File: src/rtl/lif_neuron_array.sv
// Array of leaky integrate-and-fire neurons sharing one update datapath.
// Each accepted update leaks the target membrane toward V_REST, adds the input
// current with saturation, fires against V_TH and queues the spiking index in
// a small event FIFO. State is written on the accepting edge, so back-to-back
// updates of the same neuron see each other without any forwarding path.
// Optional feature: define LIF_ARRAY_SPIKE_COUNT_EN to add per-neuron 16-bit
// saturating spike counters readable through cnt_idx/cnt_val.
module lif_neuron_array #(
  parameter int N_NEURONS      = 8,
  parameter int W              = 16,
  parameter int Q              = 12,
  parameter int V_TH           = 1 << Q,
  parameter int V_RESET        = 0,
  parameter int V_REST         = 0,
  parameter int LEAK_A         = 3931,  // 0.96 in Q4.12 (0x0F5B)
  parameter int REFR_TICKS     = 0,
  parameter int SPK_FIFO_DEPTH = 4,
  localparam int IW            = $clog2(N_NEURONS)
) (
  input  logic                clk,
  input  logic                rst,
  input  logic                in_valid,
  output logic                in_ready,
  input  logic [IW-1:0]       in_idx,
  input  logic signed [W-1:0] in_current,
  output logic                spk_valid,
  input  logic                spk_ready,
  output logic [IW-1:0]       spk_idx,
  output logic                upd_valid,
  output logic [IW-1:0]       upd_idx,
  output logic signed [W-1:0] upd_v
`ifdef LIF_ARRAY_SPIKE_COUNT_EN
  ,
  input  logic [IW-1:0]       cnt_idx,
  output logic [15:0]         cnt_val
`endif
);

  localparam int RW = (REFR_TICKS > 0) ? $clog2(REFR_TICKS + 1) : 1;
  localparam int PW = $clog2(SPK_FIFO_DEPTH);
  localparam int CW = PW + 1;
  localparam int XW = 2 * W + 2;

  localparam logic signed [W-1:0] VTH_C    = W'(V_TH);
  localparam logic signed [W-1:0] VRESET_C = W'(V_RESET);
  localparam logic signed [W-1:0] VREST_C  = W'(V_REST);
  localparam logic signed [W-1:0] LEAK_C   = W'(LEAK_A);
  localparam logic signed [W-1:0] VMAX_C   = {1'b0, {(W-1){1'b1}}};
  localparam logic signed [W-1:0] VMIN_C   = {1'b1, {(W-1){1'b0}}};

  // Clamp a wide signed sum into the W-bit membrane range.
  function automatic logic signed [W-1:0] sat_w(input logic signed [XW-1:0] x);
    logic signed [XW-1:0] hi;
    logic signed [XW-1:0] lo;
    hi = XW'(VMAX_C);
    lo = XW'(VMIN_C);
    if (x > hi)      sat_w = VMAX_C;
    else if (x < lo) sat_w = VMIN_C;
    else             sat_w = x[W-1:0];
  endfunction

  // Exponential decay toward the resting potential; the shift floors.
  function automatic logic signed [XW-1:0] leak_w(input logic signed [W-1:0] v);
    logic signed [W:0]   diff;
    logic signed [2*W:0] prod;
    diff   = (W+1)'(v) - (W+1)'(VREST_C);
    prod   = (2*W+1)'(LEAK_C) * (2*W+1)'(diff);
    leak_w = XW'(prod >>> Q) + XW'(VREST_C);
  endfunction

  logic signed [W-1:0]  v_q    [N_NEURONS];
  logic [RW-1:0]        refr_q [N_NEURONS];
  logic [IW-1:0]        fifo_q [SPK_FIFO_DEPTH];
  logic [PW-1:0]        wr_ptr_q, wr_ptr_d;
  logic [PW-1:0]        rd_ptr_q, rd_ptr_d;
  logic [CW-1:0]        cnt_q, cnt_d;
  logic                 upd_valid_q;
  logic [IW-1:0]        upd_idx_q;
  logic signed [W-1:0]  upd_v_q;

  logic                 idx_ok, acc, push, pop, spike;
  logic [IW-1:0]        rd_idx;
  logic signed [W-1:0]  v_cur, vn, v_wr;
  logic [RW-1:0]        refr_cur, refr_wr;

  assign idx_ok    = (32'(in_idx) < N_NEURONS);
  assign in_ready  = ~rst & (cnt_q < CW'(SPK_FIFO_DEPTH));
  assign acc       = in_valid & in_ready;
  assign spk_valid = ~rst & (cnt_q != '0);
  assign spk_idx   = spk_valid ? fifo_q[rd_ptr_q] : '0;
  assign pop       = spk_valid & spk_ready;
  assign push      = acc & idx_ok & spike;

  assign upd_valid = upd_valid_q;
  assign upd_idx   = upd_idx_q;
  assign upd_v     = upd_v_q;

  // Neuron update: leak, integrate, then refractory / fire / hold decision.
  always_comb begin
    rd_idx   = idx_ok ? in_idx : '0;
    v_cur    = v_q[rd_idx];
    refr_cur = refr_q[rd_idx];
    vn       = sat_w(leak_w(v_cur) + XW'(in_current));
    spike    = 1'b0;
    v_wr     = vn;
    refr_wr  = refr_cur;
    if (refr_cur != '0) begin
      v_wr    = VRESET_C;
      refr_wr = refr_cur - RW'(1);
    end else if (vn >= VTH_C) begin
      v_wr    = VRESET_C;
      refr_wr = RW'(REFR_TICKS);
      spike   = 1'b1;
    end
  end

  // Write back the membrane and refractory state of the accepted neuron.
  always_ff @(posedge clk) begin
    if (rst) begin
      for (int i = 0; i < N_NEURONS; i++) begin
        v_q[i]    <= VRESET_C;
        refr_q[i] <= '0;
      end
    end else if (acc && idx_ok) begin
      v_q[rd_idx]    <= v_wr;
      refr_q[rd_idx] <= refr_wr;
    end
  end

  // Spike FIFO pointer and occupancy next-state.
  always_comb begin
    wr_ptr_d = push ? wr_ptr_q + PW'(1) : wr_ptr_q;
    rd_ptr_d = pop  ? rd_ptr_q + PW'(1) : rd_ptr_q;
    cnt_d    = cnt_q;
    case ({push, pop})
      2'b10:   cnt_d = cnt_q + CW'(1);
      2'b01:   cnt_d = cnt_q - CW'(1);
      default: cnt_d = cnt_q;
    endcase
  end

  // Spike FIFO control registers.
  always_ff @(posedge clk) begin
    if (rst) begin
      wr_ptr_q <= '0;
      rd_ptr_q <= '0;
      cnt_q    <= '0;
    end else begin
      wr_ptr_q <= wr_ptr_d;
      rd_ptr_q <= rd_ptr_d;
      cnt_q    <= cnt_d;
    end
  end

  // Spike FIFO storage; head is masked on the output when empty.
  always_ff @(posedge clk) begin
    if (push) fifo_q[wr_ptr_q] <= in_idx;
  end

  // One-cycle monitor strobe carrying the value written for the update.
  always_ff @(posedge clk) begin
    if (rst) begin
      upd_valid_q <= 1'b0;
      upd_idx_q   <= '0;
      upd_v_q     <= '0;
    end else begin
      upd_valid_q <= acc;
      if (acc) begin
        upd_idx_q <= in_idx;
        upd_v_q   <= idx_ok ? v_wr : '0;
      end
    end
  end

`ifdef LIF_ARRAY_SPIKE_COUNT_EN
  logic [15:0]   spk_cnt_q [N_NEURONS];
  logic [IW-1:0] cnt_rd;

  assign cnt_rd  = (32'(cnt_idx) < N_NEURONS) ? cnt_idx : '0;
  assign cnt_val = (32'(cnt_idx) < N_NEURONS) ? spk_cnt_q[cnt_rd] : 16'd0;

  // Per-neuron spike counters, sticking at all-ones.
  always_ff @(posedge clk) begin
    if (rst) begin
      for (int i = 0; i < N_NEURONS; i++) spk_cnt_q[i] <= 16'd0;
    end else if (push && (spk_cnt_q[rd_idx] != 16'hFFFF)) begin
      spk_cnt_q[rd_idx] <= spk_cnt_q[rd_idx] + 16'd1;
    end
  end
`endif

endmodule

File: config.mk
export PLATFORM = asap7
export DESIGN_NAME = lif_neuron_array
export DESIGN_NICKNAME = d
export VERILOG_FILES = /design/src/rtl/lif_neuron_array.sv
export SDC_FILE = /design/constraint.sdc
export NUM_CORES = 1
export LEC_CHECK = 0
export BUFFER_PORTS_ARGS = -buffer_cell BUFx2_ASAP7_75t_R
export CELL_PAD_IN_SITES_DETAIL_PLACEMENT = 2
export CELL_PAD_IN_SITES_GLOBAL_PLACEMENT = 2
export CORE_AREA = 1 1 19.6 38.2
export CORNER = BC
export CTS_BUF_LIST = BUFx16f_ASAP7_75t_R
export CTS_CLUSTER_SIZE = 40
export DETAILED_ROUTE_END_ITERATION = 8
export DIE_AREA = 0 0 20.6 39.2
export GPL_ROUTABILITY_DRIVEN = 0
export PLACE_DENSITY = 0.66
export SETUP_SLACK_MARGIN = 15.0
export SYNTH_ARGS = -nofsm -noshare
export SYNTH_HDL_FRONTEND = slang
export SYNTH_SLANG_ARGS = --single-unit
File: constraint.sdc
# times in ps, capacitances in fF
create_clock -name clk -period 1040 [get_ports clk]
set_input_delay 52 -clock clk [delete_from_list [all_inputs] [get_ports clk]]
set_output_delay 52 -clock clk [all_outputs]
set_load 0.5 [all_outputs]
After elaboration in Yosys (flattened, before gate mapping) --
Memories as Yosys holds them, arrays and structs flattened. A register that Yosys moved wholly into a read port is not among the register bits. Cells that the tools add are included.
Word-level totals: bits in registers 27, bits in latches 0, RAM bits 148, bits in read-only memories 0, input port bits 23, memories 3
Operators by class: add/subtract/negate cells 6, multiply operators 1, div/mod/pow operators 0, $lt $le $gt $ge 4, equal/unequal tests 2, shifts and indexed selects 0, muxes and demuxes 24, bitwise gates (word level) 6, reduce and logical (&&, ||, !) cells 4
Memories:
- v_q | words 8, bits a word 16, read ports 1, clocked after memory_dff 0, write ports 8, RTL line 71 | logic signed [W-1:0] v_q [N_NEURONS];
- fifo_q | words 4, bits a word 3, read ports 1, clocked after memory_dff 1, write ports 1, RTL line 73 | logic [IW-1:0] fifo_q [SPK_FIFO_DEPTH];
- refr_q | words 8, bits a word 1, read ports 1, clocked after memory_dff 0, write ports 8, RTL line 72 | logic [RW-1:0] refr_q [N_NEURONS];
Operator list (number):
- $mux W16 | 5
- $mul A13 B16 Y29 const A | 1
- $add A17 B16 Y18 | 1
- $gt A18 B16 Y1 const B | 1
- $lt A18 B16 Y1 const B | 1
- $ge A16 B14 Y1 const B | 1
- $reduce_or A16 Y1 | 1
- $mux W1 | 13
- $mux W3 | 3
- $pmux W3 S2 | 1
- $and A1 B1 Y1 | 5
- $add A2 B1 Y2 const B | 2
- $mux W2 | 2
- $add A3 B1 Y3 const B | 1
- $lt A3 B3 Y1 const B | 1
- $reduce_bool A3 Y1 | 1
- $sub A3 B1 Y3 const B | 1
- $eq A2 B1 Y1 const B | 1
- $eq A2 B2 Y1 const B | 1
- $reduce_bool A2 Y1 | 1
- $not A1 Y1 | 1
- $reduce_or A1 Y1 | 1
- $sub A1 B1 Y1 const B | 1

Longest topological paths before layout --
Gate-level depths: netlist of run 1. An unclocked memory read counts as a cell.
word-level depth 12, depth in mapped cells 48, depth with buffers taken out 41

Worst setup path after synthesis of run 1 --
Ideal clock, no wire load.
path type input to register, start in in_idx[0], end mem v_q[7][11], library setup time 13.0 ps, arrival time 1151.4 ps, path slack -124.4 ps, cell stages on the path 46, path buffers 9, path through BUFx6f -> BUFx6f -> BUFx4f -> BUFx2 -> BUFx2 -> BUFx2 -> NAND2x1 -> OA211x2 -> AO21x1 -> OA21x2 -> BUFx2 -> AND2x2 -> INVx1 -> FAx1 -> FAx1 -> INVx1 -> FAx1 -> INVx1 -> [10 not listed] -> MAJx2 -> AO31x2 -> AO21x2 -> AO21x1 -> AO21x1 -> MAJx2 -> MAJx2 -> FAx1 -> INVx1 -> OA21x2 -> AND2x2 -> AO32x1 -> OR4x1 -> OA31x2 -> BUFx6f -> OR3x1 -> BUFx6f -> OAI22x1
RTL lines:
- start, declared | RTL line 24 | input logic [IW-1:0] in_idx,
- end, declared | RTL line 71

==> impl_metrics.csv, run 1 <==
group,metric,value,unit
critical_path,critPathMaxFanout,17,
yosys,synth.area.top_cells,"DFFHQNx1, FAx1, OAI22x1, XNOR2x2, NAND2x1",
die,num_rows,137,
job,max-cap-violations,0,
critical_path,cp_slowest_stage_delay,58,ps
layout,fin_cells,1942,
layout,register_area,49.28,µm²
min_path,whs_path_depth,3,
layout,num-nets-final,1768,
yosys,synth_top_area_share,25.02,%
sta,setup_violations,0,
layout,drive_gt1_share,39.51,%
sta,fin_crit,999.9,ps
critical_path,crit_top_cell,"FAx1",
min_path,hp-class,"input port to register",
route,route.detailed.wl_per_inst,2.928,µm
sta,rsz0062_at_grt,"false",
critical_path,slowest_stage,"FAx1",
sta,fin_crit_sh,96.14,%
clocking,numCtsBuffers,17,
clocking,htree_num_levels,4,
critical_path,cp.arrival,1032,ps
die,io_pins,48,
critical_path,required,1072,ps
yosys,synthArstFlopShare,0,%
clocking,clk_pin_slew,10,ps
yosys,ys_types,49,
die,core,685.1,µm²
route,ant_nets,0,
die,fp.dieH,39.20,µm
critical_path,reg2reg_depth,41,
route,vias_per_cell,7.097,
global_routing,grt_pass1_vias,13826,
global_routing,grt_pass1_wl,8.292,mm
yosys,syn_inst,1545,
global_routing,grt_overflow,0,
sta,fin_hold_ws,26.47,ps
sta,tightest_slew,147.4,ps
critical_path,cp-start-kind,"input port",
layout,syn2layout_area_growth,12.78,%
yosys,synth-main-ff-cell,"DFFHQNx1",
sta,finalClockSkew,6.408,ps
clocking,cts_tree,"built",
route,dr.pass1.iters,4,
yosys,synth_common_cells,"INVx1, DFFHQNx1, NAND2x1",
yosys,synth_area_leader_cell,"DFFHQNx1",
route,num_vias,13783,
place,io_buffers,47,
die,chipWidth,20.60,µm
sta,tns,0,ps
die,initial_core_util,28.75,%
clocking,cts-root-buf,"BUFx16f",
yosys,ys_seq_area_share,25.02,%
sta,finalMaxSlewViolations,0,
sta,hold_viol_final,0,
global_routing,gr-usage-all-layers,8.459,%
layout,antennaDiodeCount,0,
place,placedCellCount,1884,
die,dieArea,807.5,µm²
critical_path,critPathKind,"input port to register",
yosys,yosysMostFrequentCell,"INVx1",
layout,fillers,3728,
yosys,syn_area_per_cell,0.1275,µm²
yosys,yosysWarnings,1,
yosys,ys_ff_latch,169,
layout,multiInputGateArea,131.0,µm²
yosys,syn_area,197.0,µm²
clocking,clock_sink_count,169,
clocking,insertion_delay,50,ps
route,drtIter0Drc,243,
run_status,status,"complete, no violations",
clocking,cts_max_path_buffers,2,
sta,max_slew_margin,53.94,%
route,drc,0,
global_routing,grt_max_degree,29,
layout,post-route-util,32.43,%
yosys,syn_nets,1658,
sta,fmax,1000,MHz
place,dp_hpwl,4.763,mm
critical_path,cp-end-kind,"register",
route,wl,5.686,mm
## state kept, by name, indices dropped and copies added (netlist names), named ones only
signal and cells:
upd_valid 1, v_q 128, rd_ptr_q 2, cnt_q 3
wr_ptr_q 2, upd_v 16, upd_idx 3, fifo_q 12
## worst max-delay path, delay by kind of cell
kind,cells,cell delay [ps]
buffers and inverters,10,155
xor gates and xnor gates,1,22
adders and majority gates,10,324
AOI/OAI and AO/OA,14,298
and+or+nand+nor,8,160
## path summary, 6_finish.rpt
kind	slack (ps)	start	end
setup / recovery	40	in_idx[0]	v_q[5][4]$_SDFFCE_PN0P_
hold / removal	26	spk_ready	cnt_q[2]$_SDFFE_PP0P_
setup reg to reg	49	v_q[1][8]$_SDFFCE_PN0P_	v_q[5][4]$_SDFFCE_PN0P_
hold reg to reg	35	v_q[5][0]$_SDFFCE_PN0P_	v_q[5][0]$_SDFFCE_PN0P_
## final cells by class
class                      count  area share, %
multi-input combinational   1065          58.97
tap                          274          3.596
inverter                     229          4.568
clock buffer                  19          2.743
timing repair buffer         173          7.442
sequential                   169          22.18
clock inverter                13         0.4988
## logic make-up after synthesis
group | after synthesis | share of synthesized area, %
AOI/OAI and AO/OA | 415 | 26.22
and+or+nand+nor | 413 | 19.08
buffers and inverters | 312 | 8.859
DFF | 169 | 25.02
xor gates and xnor gates | 118 | 9.629
adders and majority gates | 118 | 11.19
## per-layer routing
| metal | global-route usage, % | routed length [µm] |
|---|---|---|
| M7 | 0 | 0 |
| M6 | 0 | 0 |
| M5 | 1.406 | 73 |
| M4 | 0.8846 | 121 |
| M3 | 23.18 | 3677 |
| M2 | 14.29 | 1814 |
## cells in the final DEF (no fill, tap or decap), types with 35 or more instances in the layout
master / n
INVx1: 227
DFFHQNx1: 169
BUFx6f: 35
AND2x2: 85
BUFx2: 46
AO21x1: 69
BUFx3: 91
NAND2x1: 129
OR3x1: 48
OA21x2: 73
OAI22x1: 111
OA211x2: 56
OR2x2: 49
XNOR2x2: 83
FAx1: 90
## timing repair
action                     in CTS  in global routing
hold buffers                    0                  0
setup endpoints to repair       0                119
setup buffers                   0                 25
resized for setup               0                 16
## stage by stage
step | worst slack [ps] | area [µm²]
after floorplan | -60.05 | 198.9
after CTS | 26.46 | 219.0
after detailed placement | -18.34 | 211.8
after global placement | -17.98 | 211.8
final | 40.14 | 222.2
after global routing | 15.87 | 222.2
Power of run 1 is not shown: default switching activity piles up to over one toggle a cycle in this logic, so the estimate is an artifact.
==> inputs of run 2 (changes only) <==
REMOVE_ABC_BUFFERS = 1   (was not set)
==> run 2 against run 1 <==
Compared with the run above:
- global-route usage shrank 0.14 points
- wire length decreased by 0.76%
- sequential cell count stayed put
- clock-buffer cell count up 7
- die area did not move
- critical endpoint is now v_q[3][5]$_SDFFCE_PN0P_
- highest routed layer unchanged
==> impl_metrics.csv, run 2 (synthesized netlist as in run 1, its figures left out) <==
group,metric,value,unit
sta,finalMaxSlewViolations,0,
clocking,insertion_delay,58,ps
place,post_dp_cell_area,212.4,µm²
layout,fillers,3780,
route,ant_nets,0,
layout,antennaDiodeCount,0,
sta,fmax,1001,MHz
sta,fin_crit_sh,96.08,%
sta,fin_crit,999.3,ps
clocking,clock_sink_count,169,
clocking,clk_pin_slew,8,ps
die,num_rows,137,
layout,final_common_cell,"INVx1",
die,core,685.1,µm²
clocking,cts-root-buf,"BUFx16f",
clocking,numCtsBuffers,25,
critical_path,critPathMaxFanout,7,
die,chipWidth,20.60,µm
sta,tightest_slew,162.9,ps
route,drc,0,
critical_path,cp.arrival,1038,ps
critical_path,slowest_stage,"FAx1",
global_routing,grt_overflow,0,
global_routing,gr-usage-all-layers,8.315,%
clocking,htree_num_levels,4,
layout,layout_common_cells,"INVx1, DFFHQNx1, NAND2x1, BUFx3, OAI22x1",
route,drtIter0Drc,267,
die,fp.dieH,39.20,µm
critical_path,required,1079,ps
layout,largest_reg_flops,128,
critical_path,critPathKind,"input port to register",
critical_path,cp-end-kind,"register",
layout,drive_gt1_share,40.37,%
sta,max_slew_margin,49.11,%
critical_path,cp-start-kind,"input port",
sta,hold_viol_final,0,
route,vias_per_cell,7.104,
sta,rsz0062_at_grt,"true",
run_status,status,"complete, no violations",
sta,finalClockSkew,6.817,ps
place,io_buffers,47,
die,dieArea,807.5,µm²
place,dp_hpwl,4.650,mm
global_routing,grt_pass1_vias,14058,
sta,setup_violations,0,
min_path,hp-class,"input port to register",
layout,regMostFlops,"v_q",
die,initial_core_util,28.75,%
clocking,cts_tree,"built",
clocking,cts_hold_buf,0,
critical_path,cp_slowest_stage_delay,48,ps
clocking,cts_max_path_buffers,3,
global_routing,grt_pass1_wl,8.213,mm
die,io_pins,48,
route,num_vias,13967,
route,wl,5.643,mm
critical_path,crit_top_cell,"FAx1",
route,route.detailed.wl_per_inst,2.870,µm
layout,num-nets-final,1800,
layout,syn2layout_area_growth,14.25,%
global_routing,grt_max_degree,29,
layout,design_area,225.1,µm²
job,max-cap-violations,0,
route,dr.pass1.iters,4,
[run 2: repair_timing]
action,in CTS,in global routing
resized for setup,0,19
setup endpoints to repair,0,122
hold endpoints to repair,0,0
setup buffers,0,33
[run 2: worst paths after layout]
check                          start                 endpoint  slack [ps]  depth (start not counted)
max                        in_idx[0]  v_q[3][5]$_SDFFCE_PN0P_          41                         44
max reg2reg  v_q[2][7]$_SDFFCE_PN0P_  v_q[3][5]$_SDFFCE_PN0P_          43                         41
min                        spk_ready    cnt_q[2]$_SDFFE_PP0P_          21                          3
min reg2reg  v_q[7][3]$_SDFFCE_PN0P_  v_q[7][3]$_SDFFCE_PN0P_          35                          1
[run 2: layout make-up]
type                            count  area [µm²]  share of cell area (%)
Multi-Input combinational cell   1065       130.6                   58.04
Sequential cell                   169       49.28                   21.90
Timing Repair Buffer              197       18.27                   8.117
Inverter                          229       10.16                   4.515
Clock buffer                       26       8.340                   3.706
Tap cell                          274       7.990                   3.550
Clock inverter                      6      0.3937                  0.1749
[run 2: per-layer routing]
metal	track usage (%)	up-vias	routed length, µm
M3	22.95	318	3683
M4	0.7555	64	132
M2	13.62	8323	1715
M7	0	-	0
M1	-	5262	-
M6	0	0	0
M5	1.754	0	111
[run 2: stage by stage]
stage / worst slack (ps) / setup TNS, ps / instances / hold slack [ps] / utilization, %
4_1_cts: 29.11 / 0 / 1930 / 13.99 / 32.28
2_1_floorplan: -103.1 / -11999 / 1462 / 33.41 / -
3_5_place_dp: -24.79 / -2530 / 1898 / 34.74 / 31.01
6_report: 40.75 / 0 / 1966 / 21.14 / 32.85
5_1_grt: 9.519 / 0 / 1966 / 17.66 / 32.85
3_3_place_gp: -23.64 / -2367 / 1898 / 34.17 / 31.01
[run 2: worst max-delay path, delay by kind of cell]
family / cells / cell delay (ps)
buffers and inverters: 10 / 151
XOR/XNOR: 3 / 81
adder cells (fa/ha/maj): 10 / 320
AND/OR/NAND/NOR: 9 / 176
AO/OA/AOI/OAI: 12 / 230
Power of run 2 is left out for the same reason.
==> inputs of run 3 (changes only) <==
ABC_AREA = 1   (was not set)
CORE_AREA = 1 1 19.9 38.9   (was 1 1 19.6 38.2)
DIE_AREA = 0 0 20.9 39.9   (was 0 0 20.6 39.2)
PLACE_DENSITY = 0.67   (was 0.66)
==> run 3 against run 2 <==
Compared with the run above:
- first-iteration DRC count shrank 19%
- critical path depth down 1
- synthesized cell count rose by 8.6%
- critical path type unchanged
- critical endpoint is now v_q[0][1]$_SDFFCE_PN0P_
==> impl_metrics.csv, run 3 <==
group,metric,value,unit
die,dieArea,833.9,µm²
yosys,yosysMostFrequentCell,"INVx1",
sta,fin_hold_ws,29.50,ps
yosys,syn_inst,1678,
critical_path,required,1071,ps
route,num_vias,14040,
die,num_rows,140,
sta,finalMaxSlewViolations,0,
critical_path,critPathCapture,"v_q[0][1]$_SDFFCE_PN0P_",
route,ant_nets,0,
clocking,clock_sink_count,169,
run_status,status,"complete, no violations",
layout,largest_reg_flops,128,
route,wl,5.171,mm
layout,syn2layout_area_growth,10.10,%
critical_path,r2r-start,"v_q[2][9]$_SDFFCE_PN0P_",
critical_path,reg2reg_depth,40,
layout,fillers,3969,
yosys,yosysWarnings,1,
global_routing,gr-usage-all-layers,7.548,%
route,dr.pass1.iters,4,
yosys,synthArstFlopShare,0,%
yosys,ys_types,40,
clocking,htree_num_levels,4,
critical_path,crit_top_cell,"FAx1",
place,io_buffers,47,
die,io_pins,48,
critical_path,cp.arrival,1007,ps
layout,fin_cells,2028,
yosys,synth_area_leader_cell,"DFFHQNx1",
route,vias_per_cell,6.923,
layout,design_area,225.1,µm²
min_path,hp-class,"input port to register",
die,chipWidth,20.90,µm
sta,finalClockSkew,7.372,ps
yosys,synth_top_area_share,24.10,%
critical_path,cp-startpoint,"in_idx[1]",
sta,fmax,1025,MHz
critical_path,rr_endpoint,"v_q[0][1]$_SDFFCE_PN0P_",
global_routing,grt_overflow,0,
layout,layout_common_cells,"INVx1, DFFHQNx1, NAND2x1, NOR2x1, AOI21x1",
sta,fin_crit_sh,93.82,%
critical_path,cp-end-kind,"register",
critical_path,critPathMaxFanout,21,
clocking,cts_tree,"built",
place,placedCellCount,1992,
layout,final_common_cell,"INVx1",
critical_path,cp-start-kind,"input port",
die,core,712.4,µm²
die,initial_core_util,28.70,%
die,fp.dieH,39.90,µm
global_routing,grt_pass1_vias,13570,
yosys,syn_area_per_cell,0.1219,µm²
min_path,hp-start,"in_idx[1]",
sta,tns,0,ps
layout,drive_gt1_share,25.23,%
route,route.detailed.wl_per_inst,2.550,µm
sta,rsz0062_at_grt,"false",
layout,antennaDiodeCount,0,
critical_path,rrSetupSlack,96,ps
min_path,whs_path_depth,3,
clocking,numCtsBuffers,17,
sta,setup_violations,0,
yosys,ys_seq_area_share,24.10,%
sta,hold_viol_final,0,
place,dp_hpwl,4.261,mm
yosys,synth_common_cells,"INVx1, DFFHQNx1, NAND2x1",
clocking,cts_hold_buf,0,
sta,fin_crit,975.8,ps
clocking,cts_max_path_buffers,2,
global_routing,grt_max_degree,43,
global_routing,grt_pass1_wl,7.846,mm
layout,num-nets-final,1848,
critical_path,critPathKind,"input port to register",
yosys,syn_area,204.5,µm²
yosys,ys_ff_latch,169,
yosys,synth-main-ff-cell,"DFFHQNx1",
route,drtIter0Drc,217,
clocking,clk_pin_slew,11,ps
layout,regMostFlops,"v_q",
place,post_dp_cell_area,214.8,µm²
clocking,cts-root-buf,"BUFx16f",
job,max-cap-violations,0,
critical_path,cp_slowest_stage_delay,51,ps
clocking,insertion_delay,51,ps
yosys,synth.area.top_cells,"DFFHQNx1, FAx1, INVx1, AOI21x1, XOR2x2",
route,drc,0,
critical_path,slowest_stage,"FAx1",
sta,tightest_slew,154.5,ps
sta,max_slew_margin,51.71,%
==> run 3: cell count changes after synthesis, sizes merged, moves of 38 or more <==
cell / delta
NOR2: +114
AO22: +43
OR2: -48
OA211: -53
OAI21: +63
AOI21: +78
INV: +122
OR3: -53
XOR2: +39
XNOR2: -72
OAI22: -38
==> run 3: final cells by class <==
type	count	area, µm²	share of cell area, %
clock buffers	20	6.415	2.850
clock inverters	12	3.412	1.515
inverters	351	15.62	6.936
multi-input cells	1109	135.0	59.98
flip-flops and latches	169	49.28	21.89
well taps	280	8.165	3.627
repair buffers	87	7.217	3.206
==> run 3: logic make-up after synthesis <==
group	Yosys count	synth area share, %
compound gates	493	28.36
simple gates	437	21.67
buf+inv	400	9.947
flops	169	24.10
fa+ha+maj	94	9.241
xor+xnor	85	6.681
==> run 3: worst max-delay path: cells and delay by family <==
family / cells / cell delay, ps
AOI/OAI and AO/OA: 11 / 209
xor gates and xnor gates: 2 / 58
buffers and inverters: 9 / 164
adders and majority gates: 7 / 239
and+or+nand+nor: 14 / 257
==> run 3: metrics by stage <==
step	setup slack (ps)	util, %
2_1_floorplan	-30.41	-
3_3_place_gp	-14.47	30.15
3_5_place_dp	-18.52	30.15
4_1_cts	35.00	31.53
5_1_grt	26.87	31.60
6_report	64.23	31.60
==> run 3: routing by layer <==
layer	track usage (%)	wire, µm	share of wire [%]
M2	18.10	2196	42
M5	0.9344	61	1.2
M3	16.24	2710	52
M4	1.099	204	3.9
M6	0	0	0
M7	0	0	0
==> run 3: worst min path at each step <==
| stage | end |
|---|---|
| after CTS | fifo_q[2][1]$_DFFE_PP_ |
| after detailed placement | v_q[6][15]$_SDFFCE_PN0P_ |
| after floorplan | v_q[3][15]$_SDFFCE_PN0P_ |
| after global placement | v_q[6][15]$_SDFFCE_PN0P_ |
| final | fifo_q[2][1]$_DFFE_PP_ |
| after global routing | fifo_q[2][1]$_DFFE_PP_ |
==> run 3: repair_timing <==
action	CTS	global route
gates resized for setup	0	5
setup buffers	0	4
endpoints found under the setup margin	0	81
Power of run 3 is left out for the same reason.
